## config.mk

```make
export PLATFORM = ihp-sg13g2
export DESIGN_NAME = nt_stim_driver
export DESIGN_NICKNAME = d
export VERILOG_FILES = /design/src/rtl/nt_stim_driver.sv
export SDC_FILE = /design/constraint.sdc
export NUM_CORES = 1
export LEC_CHECK = 0
export BUFFER_PORTS_ARGS = -buffer_cell sg13g2_buf_2
export CAP_MARGIN = 10
export CORE_MARGIN = 24
export CORE_UTILIZATION = 49
export CTS_CLUSTER_DIAMETER = 80
export DETAILED_ROUTE_END_ITERATION = 8
export GPL_ROUTABILITY_DRIVEN = 0
export GPL_TIMING_DRIVEN = 0
export PLACE_DENSITY = 0.77
export SKIP_CTS_REPAIR_TIMING = 1
export SLEW_MARGIN = 20
export SYNTH_ARGS = -nofsm -noshare
export SYNTH_HDL_FRONTEND = slang
export SYNTH_SLANG_ARGS = --single-unit
```

## constraint.sdc

```tcl
create_clock -name I1470 -period 1.09 [get_ports I1470]
set_input_delay 0.0545 -clock I1470 [delete_from_list [all_inputs] [get_ports I1470]]
set_output_delay 0.0545 -clock I1470 [all_outputs]
set_load 0.005 [all_outputs]
```

## src/rtl/nt_stim_driver.sv

```systemverilog
// LFSR-driven stimulus generator with a MISR compacting one DUT response bit.
// A LAT-deep valid pipeline aligns response sampling with the applied vectors.
//
// state | meaning
// IDLE  | waiting for start; signature and pass held from last run
// RUN   | one LFSR vector applied per cycle, nvec cycles
// DRAIN | LAT cycles for in-flight responses to be compacted
// DONE  | one-cycle done pulse, pass evaluated
module nt_stim_driver #(
    parameter int          LAT   = 2,
    parameter logic [15:0] ZSEED = 16'hACE1
) (
    input  logic        I1470,
    input  logic        I1477,
    input  logic        start,
    input  logic [15:0] seed,
    input  logic [15:0] nvec,
    input  logic [15:0] expect_sig,
    input  logic        resp,
    output logic [4:0]  stim,
    output logic        stim_valid,
    output logic        busy,
    output logic        done,
    output logic        pass,
    output logic [15:0] sig
);

    typedef enum logic [1:0] {S_IDLE, S_RUN, S_DRAIN, S_DONE} state_t;

    localparam logic [15:0] DRAIN_INIT = (LAT > 0) ? 16'(LAT - 1) : 16'd0;

    state_t      state_q, state_d;
    logic [15:0] lfsr_q, lfsr_d;
    logic [15:0] cnt_q, cnt_d;
    logic [15:0] misr_q, misr_d;
    logic        pass_q, pass_d;
    logic        sample_en;

    // x^16+x^14+x^13+x^11+1, shift toward MSB, feedback enters bit 0
    function automatic logic [15:0] step16(input logic [15:0] v, input logic in_bit);
        return {v[14:0], v[15] ^ v[13] ^ v[12] ^ v[10] ^ in_bit};
    endfunction

    generate
        if (LAT == 0) begin : g_nodl
            assign sample_en = stim_valid;
        end else begin : g_dl
            logic [LAT-1:0] dl_q, dl_d;

            always_comb begin
                dl_d    = dl_q << 1;
                dl_d[0] = stim_valid;
            end

            always_ff @(posedge I1470 or negedge I1477) begin
                if (!I1477) dl_q <= '0;
                else        dl_q <= dl_d;
            end

            assign sample_en = dl_q[LAT-1];
        end
    endgenerate

    always_comb begin
        state_d = state_q;
        lfsr_d  = lfsr_q;
        cnt_d   = cnt_q;
        misr_d  = misr_q;
        pass_d  = pass_q;

        if (sample_en) misr_d = step16(misr_q, resp);

        case (state_q)
            S_IDLE: begin
                if (start) begin
                    lfsr_d  = (seed == 16'd0) ? ZSEED : seed;
                    cnt_d   = nvec;
                    misr_d  = '0;
                    pass_d  = 1'b0;
                    state_d = (nvec == 16'd0) ? S_DONE : S_RUN;
                end
            end
            S_RUN: begin
                lfsr_d = step16(lfsr_q, 1'b0);
                cnt_d  = cnt_q - 16'd1;
                if (cnt_q == 16'd1) begin
                    if (LAT == 0) begin
                        state_d = S_DONE;
                    end else begin
                        state_d = S_DRAIN;
                        cnt_d   = DRAIN_INIT;
                    end
                end
            end
            S_DRAIN: begin
                if (cnt_q == 16'd0) state_d = S_DONE;
                else                cnt_d   = cnt_q - 16'd1;
            end
            S_DONE: begin
                pass_d  = (misr_q == expect_sig);
                state_d = S_IDLE;
            end
            default: state_d = S_IDLE;
        endcase
    end

    always_ff @(posedge I1470 or negedge I1477) begin
        if (!I1477) begin
            state_q <= S_IDLE;
            lfsr_q  <= '0;
            cnt_q   <= '0;
            misr_q  <= '0;
            pass_q  <= 1'b0;
        end else begin
            state_q <= state_d;
            lfsr_q  <= lfsr_d;
            cnt_q   <= cnt_d;
            misr_q  <= misr_d;
            pass_q  <= pass_d;
        end
    end

    assign stim       = lfsr_q[4:0];
    assign stim_valid = (state_q == S_RUN);
    assign busy       = (state_q != S_IDLE);
    assign done       = (state_q == S_DONE);
    assign pass       = pass_q;
    assign sig        = misr_q;

endmodule
```

---- Yosys cells after proc, flatten, opt, wreduce, memory -nomap -nowiden ----
Cells that the tools add are included.
word-level totals
  word-level logic and storage cells ...... 52
  register bits ........................... 53
  input bits .............................. 52
  output and inout port bits .............. 25
operators by class
  multiplexer cells ....................... 17
  bitwise operators ....................... 7
  reductions and logical operators ........ 12
  eq/ne operators ......................... 9
  add/sub/neg operators ................... 1
operators by type and width
  kind                                                                  number
  16-bit two-way mux                                                    8
  16-bit logical NOT                                                    3
  16-bit one-hot mux with 3 select lines                                1
  16-bit one-hot mux with 2 select lines                                1
  16-bit by 1-bit == test with 1-bit output, second input constant      1
  16-bit == test                                                        1
  16-bit by 1-bit subtractor with 16-bit output, second input constant  1
  2-bit two-way mux                                                     4
  2-bit one-hot mux with 4 select lines                                 1
  1-bit bitwise XOR                                                     7
  2-bit != test, second input constant                                  3
  3-bit AND reduction                                                   2
  2-bit nonzero test                                                    3
  2-bit == test, second input constant                                  2
  2-bit AND reduction                                                   2
  3-bit nonzero test                                                    1
  2-bit by 1-bit == test with 1-bit output, second input constant       1
  2-bit logical NOT                                                     1
  2-bit by 1-bit != test with 1-bit output, second input constant       1
  1-bit one-hot mux with 2 select lines                                 1
  1-bit two-way mux                                                     1

---- Longest topological paths before layout ----
Gate-level depths: netlist of the first run.
  word-level depth ........................ 7
  gate-level depth with buffers ........... 10
  gate-level depth less buffers ........... 7

---- Worst setup path before layout of the first run ----
OpenSTA, ideal clock, no wires.
  kind .................................... flip-flop to flip-flop
  from .................................... register cnt_q[0]
  to ...................................... register cnt_q[10]
  buffers on the path ..................... 1
  arrival time ............................ 988 ps
  library setup time ...................... 123 ps
  stages on the path, launching flop included .. 7
  data required time ...................... 967 ps
  period minus slack after synthesis ...... 1111 ps
  setup slack ............................. -21 ps
  cells stage by stage .................... dfrbpq_1 or4_1 buf_4 nor4_2 nand4_1 o21ai_1 a21oi_1
on the way
  longest elaborated chain between the ends .. 3
  elaborated cells between the ends (all ways) .. 8
  those cells by class .................... add/sub (1); eq/ne (2); mux (3); reduce/logical (2)
RTL lines
  element                                                                        RTL line  source
  from (decl)                                                                    34        logic [15:0] cnt_q, cnt_d;
  from (signal assigned)                                                         117       cnt_q <= cnt_d;
  16-bit by 1-bit subtractor with 16-bit output, or another cell as far along    85, 97
  16-bit two-way mux, or another cell as far along                               96        if (cnt_q == 16'd0) state_d = S_DONE;
  16-bit one-hot mux with 3 select lines or 3-bit AND reduction (tied branches)  -
Several ways; a longest one is shown, not always the timed one. The select of a mux whose other input is x is not followed.
A chain may end at the register's enable or synchronous reset.

---- Worst setup path after layout of the first run ----
  from .................................... register cnt_q[0]
  to ...................................... register cnt_q[9]
The elaborated chain is that of the path after synthesis.

==> metrics.md, run 1 <==
| Metric | Value |
|---|---|
| RSZ-0062 raised after global routing | true |
| Fin nets | 581 |
| Total Wirelength | 14400 um |
| Drt via density | 6.23 |
| Routed length per instance | 27.2 um |
| Yosys reg bits | 53 |
| Area Growth Syn to Fin | 36.0% |
| Detailed Place HPWL | 10800 um |
| Actual slew at the worst max-slew pin | 0.245 ns |
| Final number of hold-violating endpoints | 0 |
| Pleak | 264 nW |
| Port Buffers | 76 |
| Critical R2R Capture | cnt_q[9] |
| Setup WS pre-CTS | -0.654 ns |
| H-tree levels | 3 |
| I/O pin cnt | 77 |
| Max-cap violations | 0 |
| Initial antenna violation count | 0 |
| Clk Latency, worst-skew pair | 0.23 ns |
| Critical path capture point | cnt_q[9] |
| Critical path class | register to register |
| Gr usage total | 0.0759 |
| Tap cell count | 0 |
| Clock Tree Buf Depth | 2 |
| Critical R2R Launch | cnt_q[0] |
| Dpl cells | 459 |
| Synthesized instance count | 359 |
| GR Layer Usage Metal3 | 0.118 |
| Worst setup EP type | register |
| First-pass GRT wire length | 20500 um |
| Hold crit path type | input pin to asynchronous set/reset pin |
| Drt pass-1 iters | 4 |
| Final Skew | 0.00816 ns |
| Rel. slew slack | 0.902 |
| Seq/Total Area, Yosys | 0.467 |
| Placed inst area | 6420 um2 |
| Share of cells above drive strength 1 | 0.298 |
| CP required | 1.19 ns |
| Synth top area cells | dfrbpq_1 47%, o21ai_1 8.0%, a21oi_1 4.9% |
| Final WS setup | -0.0903 ns |
| Reg clk slew, reported paths | 0.05 ns |
| Drt drc | 0 |
| Count of pins over their slew limit | 0 |
| Most numerous cell in the Yosys netlist | dfrbpq_1 |
| Drt first-iter violations | 220 |
| Unique masters post-synth | 32 |
| CTS tree | done |
| Critical path launch point type | register |
| Grt Metal2 use | 0.193 |
| Synth top area share | 0.467 |
| Design area | 7550 um2 |
| Flop2flop setup slack | -0.09 ns |
| Status | complete, but fails checks |
| Grt peak-use layer | Metal2 |
| CP max FO | 7 |
| Most instantiated cells after synthesis | 53 x dfrbpq_1, 49 x o21ai_1, 30 x a21oi_1 |
| Total power | 9.54 mW |
| Register-to-Register Path Depth | 7 |
| CTS sink cnt | 53 |
| YS warnings | 1 |
| Period utilization | 1.08 |
| Via count | 3303 |
| Die area | 23900 um2 |
| CP Data Arrival Time | 1.28 ns |
| Die Ht | 154 um |
| Max rail drop VDD | 0.0175 V |
| Clock root buffer master | buf_4 |
| N_diodes | 0 |
| Final ANT Viol Nets | 0 |
| Crit path from | cnt_q[0] |
| Mapped cell area | 5560 um2 |
| Synth area leader | dfrbpq_1 |
| Largest net degree at the start of global routing | 9 |
| Power Density | 1260 nW/um2 |
| Die X | 154 um |
| Top_reg_cell synth | dfrbpq_1 |
| Starting density of the core | 0.513 |
| Metal4 Use GR | 0.000764 |
| Final design utilization | 0.698 |
| Core Area | 10800 um2 |
| Row Count | 27 |
| Syn avg cell area | 15.5 um2 |
| Vias in the first global route | 3091 |
| TritonCTS Buffers | 9 |
| Highest clock rate | 847 MHz |
| Max-fanout violation count | 0 |
| Syn_nets | 411 |
| GRT overflow | 0 |
| Final Critical Period | 1.18 ns |
| Setup Viol. Count Final | 24 |
| Post-Layout Cell Count | 530 |
| Failing checks | setup timing |
==> layout make-up <==
cell class | count | area (um2)
Buffer | 25 | 352
Clock buffer | 9 | 131
Clock inverter | 3 | 16.3
Fill cell | 505 | 3270
Inverter | 11 | 63.5
Multi-Input combinational cell | 268 | 2750
Sequential cell | 53 | 2620
Timing Repair Buffer | 161 | 1630
==> flip-flops by register name (all words and copies together) (netlist names) <==
signal	cells
cnt_q	16
sig	16
pass	1
state_q	2
g_dl.dl_q	2
lfsr_q	16
==> layout by cell type, fill, tap and decap left out, drive strengths merged, types with 2 or more instances in the layout <==
cell and n:
a22oi 24, nor2b 18, nand4 9, or2 6, a21o 4, nand2b 12, inv 14, a21oi 31
buf 195, xor2 6, nor3 9, nor2 29, nand3 12, nor4 12, or3 2, o21ai 49
and2 3, dfrbpq 53, and4 2, xnor2 18, nand2 18
==> power breakdown <==
| part | switching, mW | internal [mW] | total, mW |
|---|---|---|---|
| registers | 0.401 | 3.70 | 4.10 |
| clock network | 0.407 | 0.313 | 0.720 |
| logic | 2.18 | 2.54 | 4.72 |
==> critical path, stage by stage (launching register included) <==
cell	delay, ns
dfrbpq_2	0.20
or4_1	0.22
buf_4	0.10
nor4_2	0.12
buf_2	0.15
nand3_1	0.08
and2_1	0.09
o21ai_1	0.09
==> per-layer routing <==
| metal | part of all wire | wire length, um |
|---|---|---|
| Metal5 | 0 | 0 |
| Metal4 | 0.076 | 1090 |
| Metal3 | 0.42 | 6120 |
| Metal2 | 0.50 | 7230 |
==> how the worst min path moves through the flow <==
| stage | slack [ns] | cells past startpoint | startpoint | endpoint |
|---|---|---|---|---|
| floorplan | 0.15 | 0 | I1477 | cnt_q[0] |
| global placement | 0.18 | 0 | g_dl.dl_q[0] | g_dl.dl_q[1] |
| detailed placement | 0.18 | 0 | g_dl.dl_q[0] | g_dl.dl_q[1] |
| CTS | 0.02 | 1 | I1477 | sig[4] |
| global route | 0.01 | 1 | I1477 | sig[4] |
| finish | 0.03 | 1 | I1477 | sig[4] |
==> logic make-up (layout without fill, tap and decap cells) <==
group,Yosys count,after routing,synth area share
flip-flops,53,53,0.467
AO/OA/AOI/OAI,108,108,0.188
AND/OR/NAND/NOR,135,135,0.222
multiplexers,1,1,0.00327
XOR/XNOR,24,24,0.0627
buffers and inverters,38,209,0.0568
==> per-stage QoR <==
step                hold slack (ns)  setup TNS (ns)
floorplan                     0.152               0
global placement              0.184           -3.15
detailed placement            0.184          -15.55
CTS                          0.0239          -15.87
global route                 0.0116           -3.08
finish                       0.0322           -1.24
(Power assumes the default switching activity.)
==> inputs of run 2 (changes only) <==
--- a/config.mk
+++ b/config.mk
@@ -12,7 +12,6 @@
 export CTS_CLUSTER_DIAMETER = 80
 export DETAILED_ROUTE_END_ITERATION = 8
 export GPL_ROUTABILITY_DRIVEN = 0
-export GPL_TIMING_DRIVEN = 0
 export PLACE_DENSITY = 0.77
 export SKIP_CTS_REPAIR_TIMING = 1
 export SLEW_MARGIN = 20
==> metrics.md, run 2 (same netlist as run 1, synthesis figures left out) <==
| Metric | Value |
|---|---|
| Status | complete, but fails checks |
| Failing checks | setup timing |
| Max rail drop VDD | 0.0173 V |
| Total Wirelength | 12900 um |
| Int Pwr | 5.50 mW |
| Routed length per instance | 25.6 um |
| Via count | 3061 |
| Row Count | 27 |
| Detailed Place HPWL | 10400 um |
| Drt via density | 6.07 |
| Hold crit path type | input pin to register |
| Area Growth Syn to Fin | 25.0% |
| Gr usage total | 0.0727 |
| Rel. slew slack | 0.906 |
| Clk Latency, worst-skew pair | 0.23 ns |
| Drt pass-1 iters | 4 |
| CTS tree | done |
| Clock Power Share | 0.089 |
| Cell chain of the critical path | or4_1 -> buf_1 -> a21oi_2 -> a21oi_2 -> buf_1 -> o21ai_1 -> a22oi_1 |
| H-tree levels | 3 |
| Net switching power | 2.64 mW |
| Setup Viol. Count Final | 9 |
| Die X | 154 um |
| Final design utilization | 0.641 |
| Highest clock rate | 882 MHz |
| CP required | 1.20 ns |
| CP Data Arrival Time | 1.25 ns |
| Slowest-stage cell, CP | or4_1 |
| Final ANT Viol Nets | 0 |
| Crit path from | cnt_q[1] |
| Vias in the first global route | 3016 |
| Power Density | 1170 nW/um2 |
| Final Skew | 0.00900 ns |
| Largest net degree at the start of global routing | 9 |
| Max-cap violations | 0 |
| Total power | 8.14 mW |
| I/O pin cnt | 77 |
| Clock Tree Buf Depth | 2 |
| Commonest non-fill, non-tap cell in the layout | buf_2 |
| Switch share | 0.324 |
| Dpl cells | 481 |
| Critical path launch point type | register |
| Fin nets | 555 |
| Critical Path Max Stage Delay | 0.25 ns |
| Core Area | 10800 um2 |
| Critical path class | register to register |
| Min-delay src | nvec[2] |
| Tap cell count | 0 |
| Count of pins over their slew limit | 0 |
| Commonest non-fill, non-tap cells in the layout | 92 x buf_2, 62 x buf_1, 49 x o21ai_1 |
| Pleak | 282 nW |
| Reg clk slew, reported paths | 0.05 ns |
| Period utilization | 1.04 |
| Max-fanout violation count | 0 |
| RSZ-0062 raised after global routing | true |
| First-pass GRT wire length | 19700 um |
| CTS sink cnt | 53 |
| Post-Layout Cell Count | 504 |
| Starting density of the core | 0.513 |
| N_diodes | 0 |
| Port Buffers | 76 |
| GRT overflow | 0 |
| Initial antenna violation count | 0 |
| Logic gate share of total power | 0.407 |
| Drt drc | 0 |
| Critical R2R Launch | cnt_q[1] |
| Drt first-iter violations | 244 |
| Final Critical Period | 1.13 ns |
| Die area | 23900 um2 |
| Share of cells above drive strength 1 | 0.270 |
| TritonCTS Buffers | 9 |
| Clock root buffer master | buf_4 |
| Final number of hold-violating endpoints | 0 |
| Actual slew at the worst max-slew pin | 0.235 ns |
| Reg power frac | 0.504 |
| Final WS setup | -0.0435 ns |
| Die Ht | 154 um |
| CP max FO | 4 |
| Worst setup EP type | register |
run 2: cell count changes in the layout (fill, tap and decap cells not counted), sizes merged:
cell	previous run	this run
buf	195	168
dlygate4sd3	0	1
run 2: power groups by stage:
stage	registers [mW]	logic [mW]	clock network, mW
4_1_cts	4.05	3.08	0.751
6_report	4.10	3.31	0.727
5_1_grt	4.16	3.67	0.820
2_1_floorplan	3.98	2.05	0
3_5_place_dp	4.08	3.07	0
3_3_place_gp	4.06	2.99	0
run 2: worst max-delay path: cells and delay by family, from the launching register on:
kind	cells	cell delay (ns)
AO/OA/AOI/OAI	4	0.37
AND/OR/NAND/NOR	1	0.25
flip-flops	1	0.20
buffers and inverters	2	0.20
run 2: area by class of cell:
cell class | instances | area [um2]
fill | 562 | 3880
multi-input combinational | 268 | 2730
sequential | 53 | 2610
timing repair buffer | 160 | 1390
clock buffer | 9 | 131
inverter | 11 | 61.7
clock inverter | 3 | 16.3
run 2: final timing paths:
path                                 to  slack, ns  depth (start not counted)
hold reg to reg            g_dl.dl_q[1]       0.20                          0
min in group asynchronous     cnt_q[10]       0.06                          1
setup reg to reg               cnt_q[5]      -0.04                          7
hold / removal                 cnt_q[2]       0.04                          3
setup / recovery               cnt_q[5]      -0.04                          7
max in group asynchronous       sig[15]       0.69                          3
run 2: per-stage QoR:
stage               hold WS, ns  worst slack (ns)  instance area, um2  setup TNS (ns)
finish                   0.0408           -0.0435                6940          -0.184
global route             0.0119            -0.106                6940           -1.10
CTS                      0.0155           -0.0628                6740          -0.455
detailed placement        0.186           -0.0424                6590          -0.273
global placement          0.185           -0.0208                6590         -0.0208
floorplan                 0.152           0.00673                5560               0
run 2: routing by layer:
| layer | part of all wire | wire length [um] | vias to the layer above | GRT usage |
|---|---|---|---|---|
| Metal5 | 0.0036 | 47 | - | 0 |
| Metal4 | 0.038 | 489 | 4 | 0 |
| Metal3 | 0.44 | 5610 | 83 | 0.113 |
| Metal2 | 0.52 | 6750 | 1374 | 0.185 |
| Metal1 | - | - | 1600 | - |
==> inputs of run 3 (changes only) <==
--- a/config.mk
+++ b/config.mk
@@ -5,6 +5,7 @@
 export SDC_FILE = /design/constraint.sdc
 export NUM_CORES = 1
 export LEC_CHECK = 0
+export ABC_AREA = 1
 export BUFFER_PORTS_ARGS = -buffer_cell sg13g2_buf_2
 export CAP_MARGIN = 10
 export CORE_MARGIN = 24
==> metrics.md, run 3 <==
| Metric | Value |
|---|---|
| Status | complete, but fails checks |
| Failing checks | setup timing |
| Flop2flop setup slack | -0.05 ns |
| Synth top area cells | dfrbpq_1 46%, nand2_1 10%, nor2_1 7.4% |
| Initial antenna violation count | 0 |
| Syn avg cell area | 13.6 um2 |
| Final number of hold-violating endpoints | 0 |
| Via count | 3221 |
| Clk Latency, worst-skew pair | 0.23 ns |
| CTS tree | done |
| Vias in the first global route | 3107 |
| Final Skew | 0.00709 ns |
| Post-Layout Cell Count | 567 |
| CTS sink cnt | 53 |
| Period utilization | 1.05 |
| Critical path capture point | cnt_q[8] |
| Crit path from | cnt_q[2] |
| Unique masters post-synth | 24 |
| RSZ-0062 raised after global routing | true |
| Most numerous cell in the Yosys netlist | nand2_1 |
| Fin nets | 618 |
| Actual slew at the worst max-slew pin | 0.226 ns |
| Yosys reg bits | 53 |
| Register area | 2600 um2 |
| Total Wirelength | 12600 um |
| Register-to-Register Path Depth | 9 |
| Most instantiated cells after synthesis | 78 x nand2_1, 58 x nor2_1, 53 x dfrbpq_1 |
| Syn_nets | 471 |
| Total power | 8.83 mW |
| Mapped cell area | 5680 um2 |
| Routed length per instance | 22.3 um |
| Drt via density | 5.68 |
| Die X | 156 um |
| Critical R2R Capture | cnt_q[8] |
| GRT overflow | 0 |
| Clock root buffer master | buf_4 |
| Highest clock rate | 878 MHz |
| Final WS setup | -0.0493 ns |
| Design area | 7110 um2 |
| Worst setup EP type | register |
| Area Growth Syn to Fin | 25.1% |
| Commonest non-fill, non-tap cells in the layout | 91 x buf_2, 72 x nand2_1, 58 x buf_1 |
| First-pass GRT wire length | 19500 um |
| Port Buffers | 76 |
| Final ANT Viol Nets | 0 |
| N_diodes | 0 |
| Commonest non-fill, non-tap cell in the layout | buf_2 |
| Synthesized instance count | 419 |
| Pleak | 277 nW |
| Reg clk slew, reported paths | 0.05 ns |
| Critical path class | register to register |
| I/O pin cnt | 77 |
| TritonCTS Buffers | 9 |
| Setup Viol. Count Final | 9 |
| Critical R2R Launch | cnt_q[2] |
| Detailed Place HPWL | 10300 um |
| Drt first-iter violations | 186 |
| CP required | 1.19 ns |
| Core Area | 11000 um2 |
| Drt drc | 0 |
| Starting density of the core | 0.518 |
| Drt pass-1 iters | 4 |
| Row Count | 27 |
| Synth top area share | 0.457 |
| Count of pins over their slew limit | 0 |
| Die area | 24200 um2 |
| Critical path launch point type | register |
| Max-cap violations | 0 |
| Setup WS pre-CTS | -0.0254 ns |
| CP Data Arrival Time | 1.24 ns |
| Placed inst area | 6700 um2 |
| Fillers | 595 |
| Die Ht | 156 um |
| Rel. slew slack | 0.910 |
| Dpl cells | 538 |
| YS warnings | 1 |
| Top_reg_cell synth | dfrbpq_1 |
| Max-fanout violation count | 0 |
| Largest net degree at the start of global routing | 9 |
| Share of cells above drive strength 1 | 0.249 |
| CP max FO | 6 |
| Multi-input gate area | 2750 um2 |
| Power Density | 1240 nW/um2 |
| Clock Tree Buf Depth | 2 |
| Max rail drop VDD | 0.0118 V |
| Gr usage total | 0.0704 |
| Synth area leader | dfrbpq_1 |
| Seq/Total Area, Yosys | 0.457 |
| H-tree levels | 3 |
| Final Critical Period | 1.14 ns |
| Hold crit path type | input pin to asynchronous set/reset pin |
| Tap cell count | 0 |
-- run 3: changes by cell type after synthesis, sizes merged, moves of 7 or more --
cell / before / now
inv: 11 / 39
nor4: 12 / 5
a22oi: 24 / 9
buf: 27 / 19
nor2b: 18 / 3
xnor2: 18 / 9
nand2b: 12 / 24
nand2: 18 / 81
nor2: 29 / 65
-- run 3: per-stage QoR --
stage / hold WS [ns] / utilization / TNS [ns]
5_1_grt: 0.0478 / 0.648 / -1.47
6_report: 0.0587 / 0.648 / -0.167
2_1_floorplan: 0.152 / - / 0
3_5_place_dp: 0.185 / 0.610 / -0.0284
3_3_place_gp: 0.185 / 0.610 / 0
4_1_cts: 0.0465 / 0.624 / -0.140
-- run 3: critical path, cell delays in order (launching register included) --
cell and delay [ns]:
dfrbpq_2 0.20, nor2_2 0.08, nand2_2 0.10, nor3_2 0.23
buf_1 0.13, buf_1 0.07, nor2_1 0.04, nand2_1 0.03
nand3_1 0.07, o21ai_1 0.06
-- run 3: worst min-delay path by stage --
stage	from	end	slack [ns]	cells after the start
CTS	seed[4]	lfsr_q[4]	0.05	3
global route	I1477	g_dl.dl_q[1]	0.05	1
finish	I1477	sig[2]	0.06	1
global placement	g_dl.dl_q[0]	g_dl.dl_q[1]	0.18	0
detailed placement	g_dl.dl_q[0]	g_dl.dl_q[1]	0.19	0
floorplan	I1477	cnt_q[0]	0.15	0
-- run 3: cell type report --
cell class / instances / area share
multi-input cells: 308 / 0.387
clock inverters: 3 / 0.00230
flip-flops and latches: 53 / 0.366
inverters: 39 / 0.0332
clock buffers: 9 / 0.0184
repair buffers: 155 / 0.193
-- run 3: metal layers --
metal | wire [um] | GRT usage | vias up
Metal2 | 6600 | 0.178 | 1433
Metal5 | 0 | 0 | -
Metal4 | 467 | 0 | 0
Metal3 | 5570 | 0.111 | 92
Metal1 | - | - | 1696
-- run 3: kinds of logic after synthesis --
| group | after synthesis | synth area share |
|---|---|---|
| DFF | 53 | 0.457 |
| AOI/OAI and AO/OA | 85 | 0.139 |
| and+or+nand+nor | 207 | 0.296 |
| xor gates and xnor gates | 16 | 0.0409 |
| buffers and inverters | 58 | 0.0671 |
-- run 3: report_power, final --
part	switching, mW	internal [mW]	total (mW)
sequential	0.401	3.86	4.26
clock	0.414	0.313	0.727
combinational	2.12	1.72	3.84
total	2.93	5.90	8.83
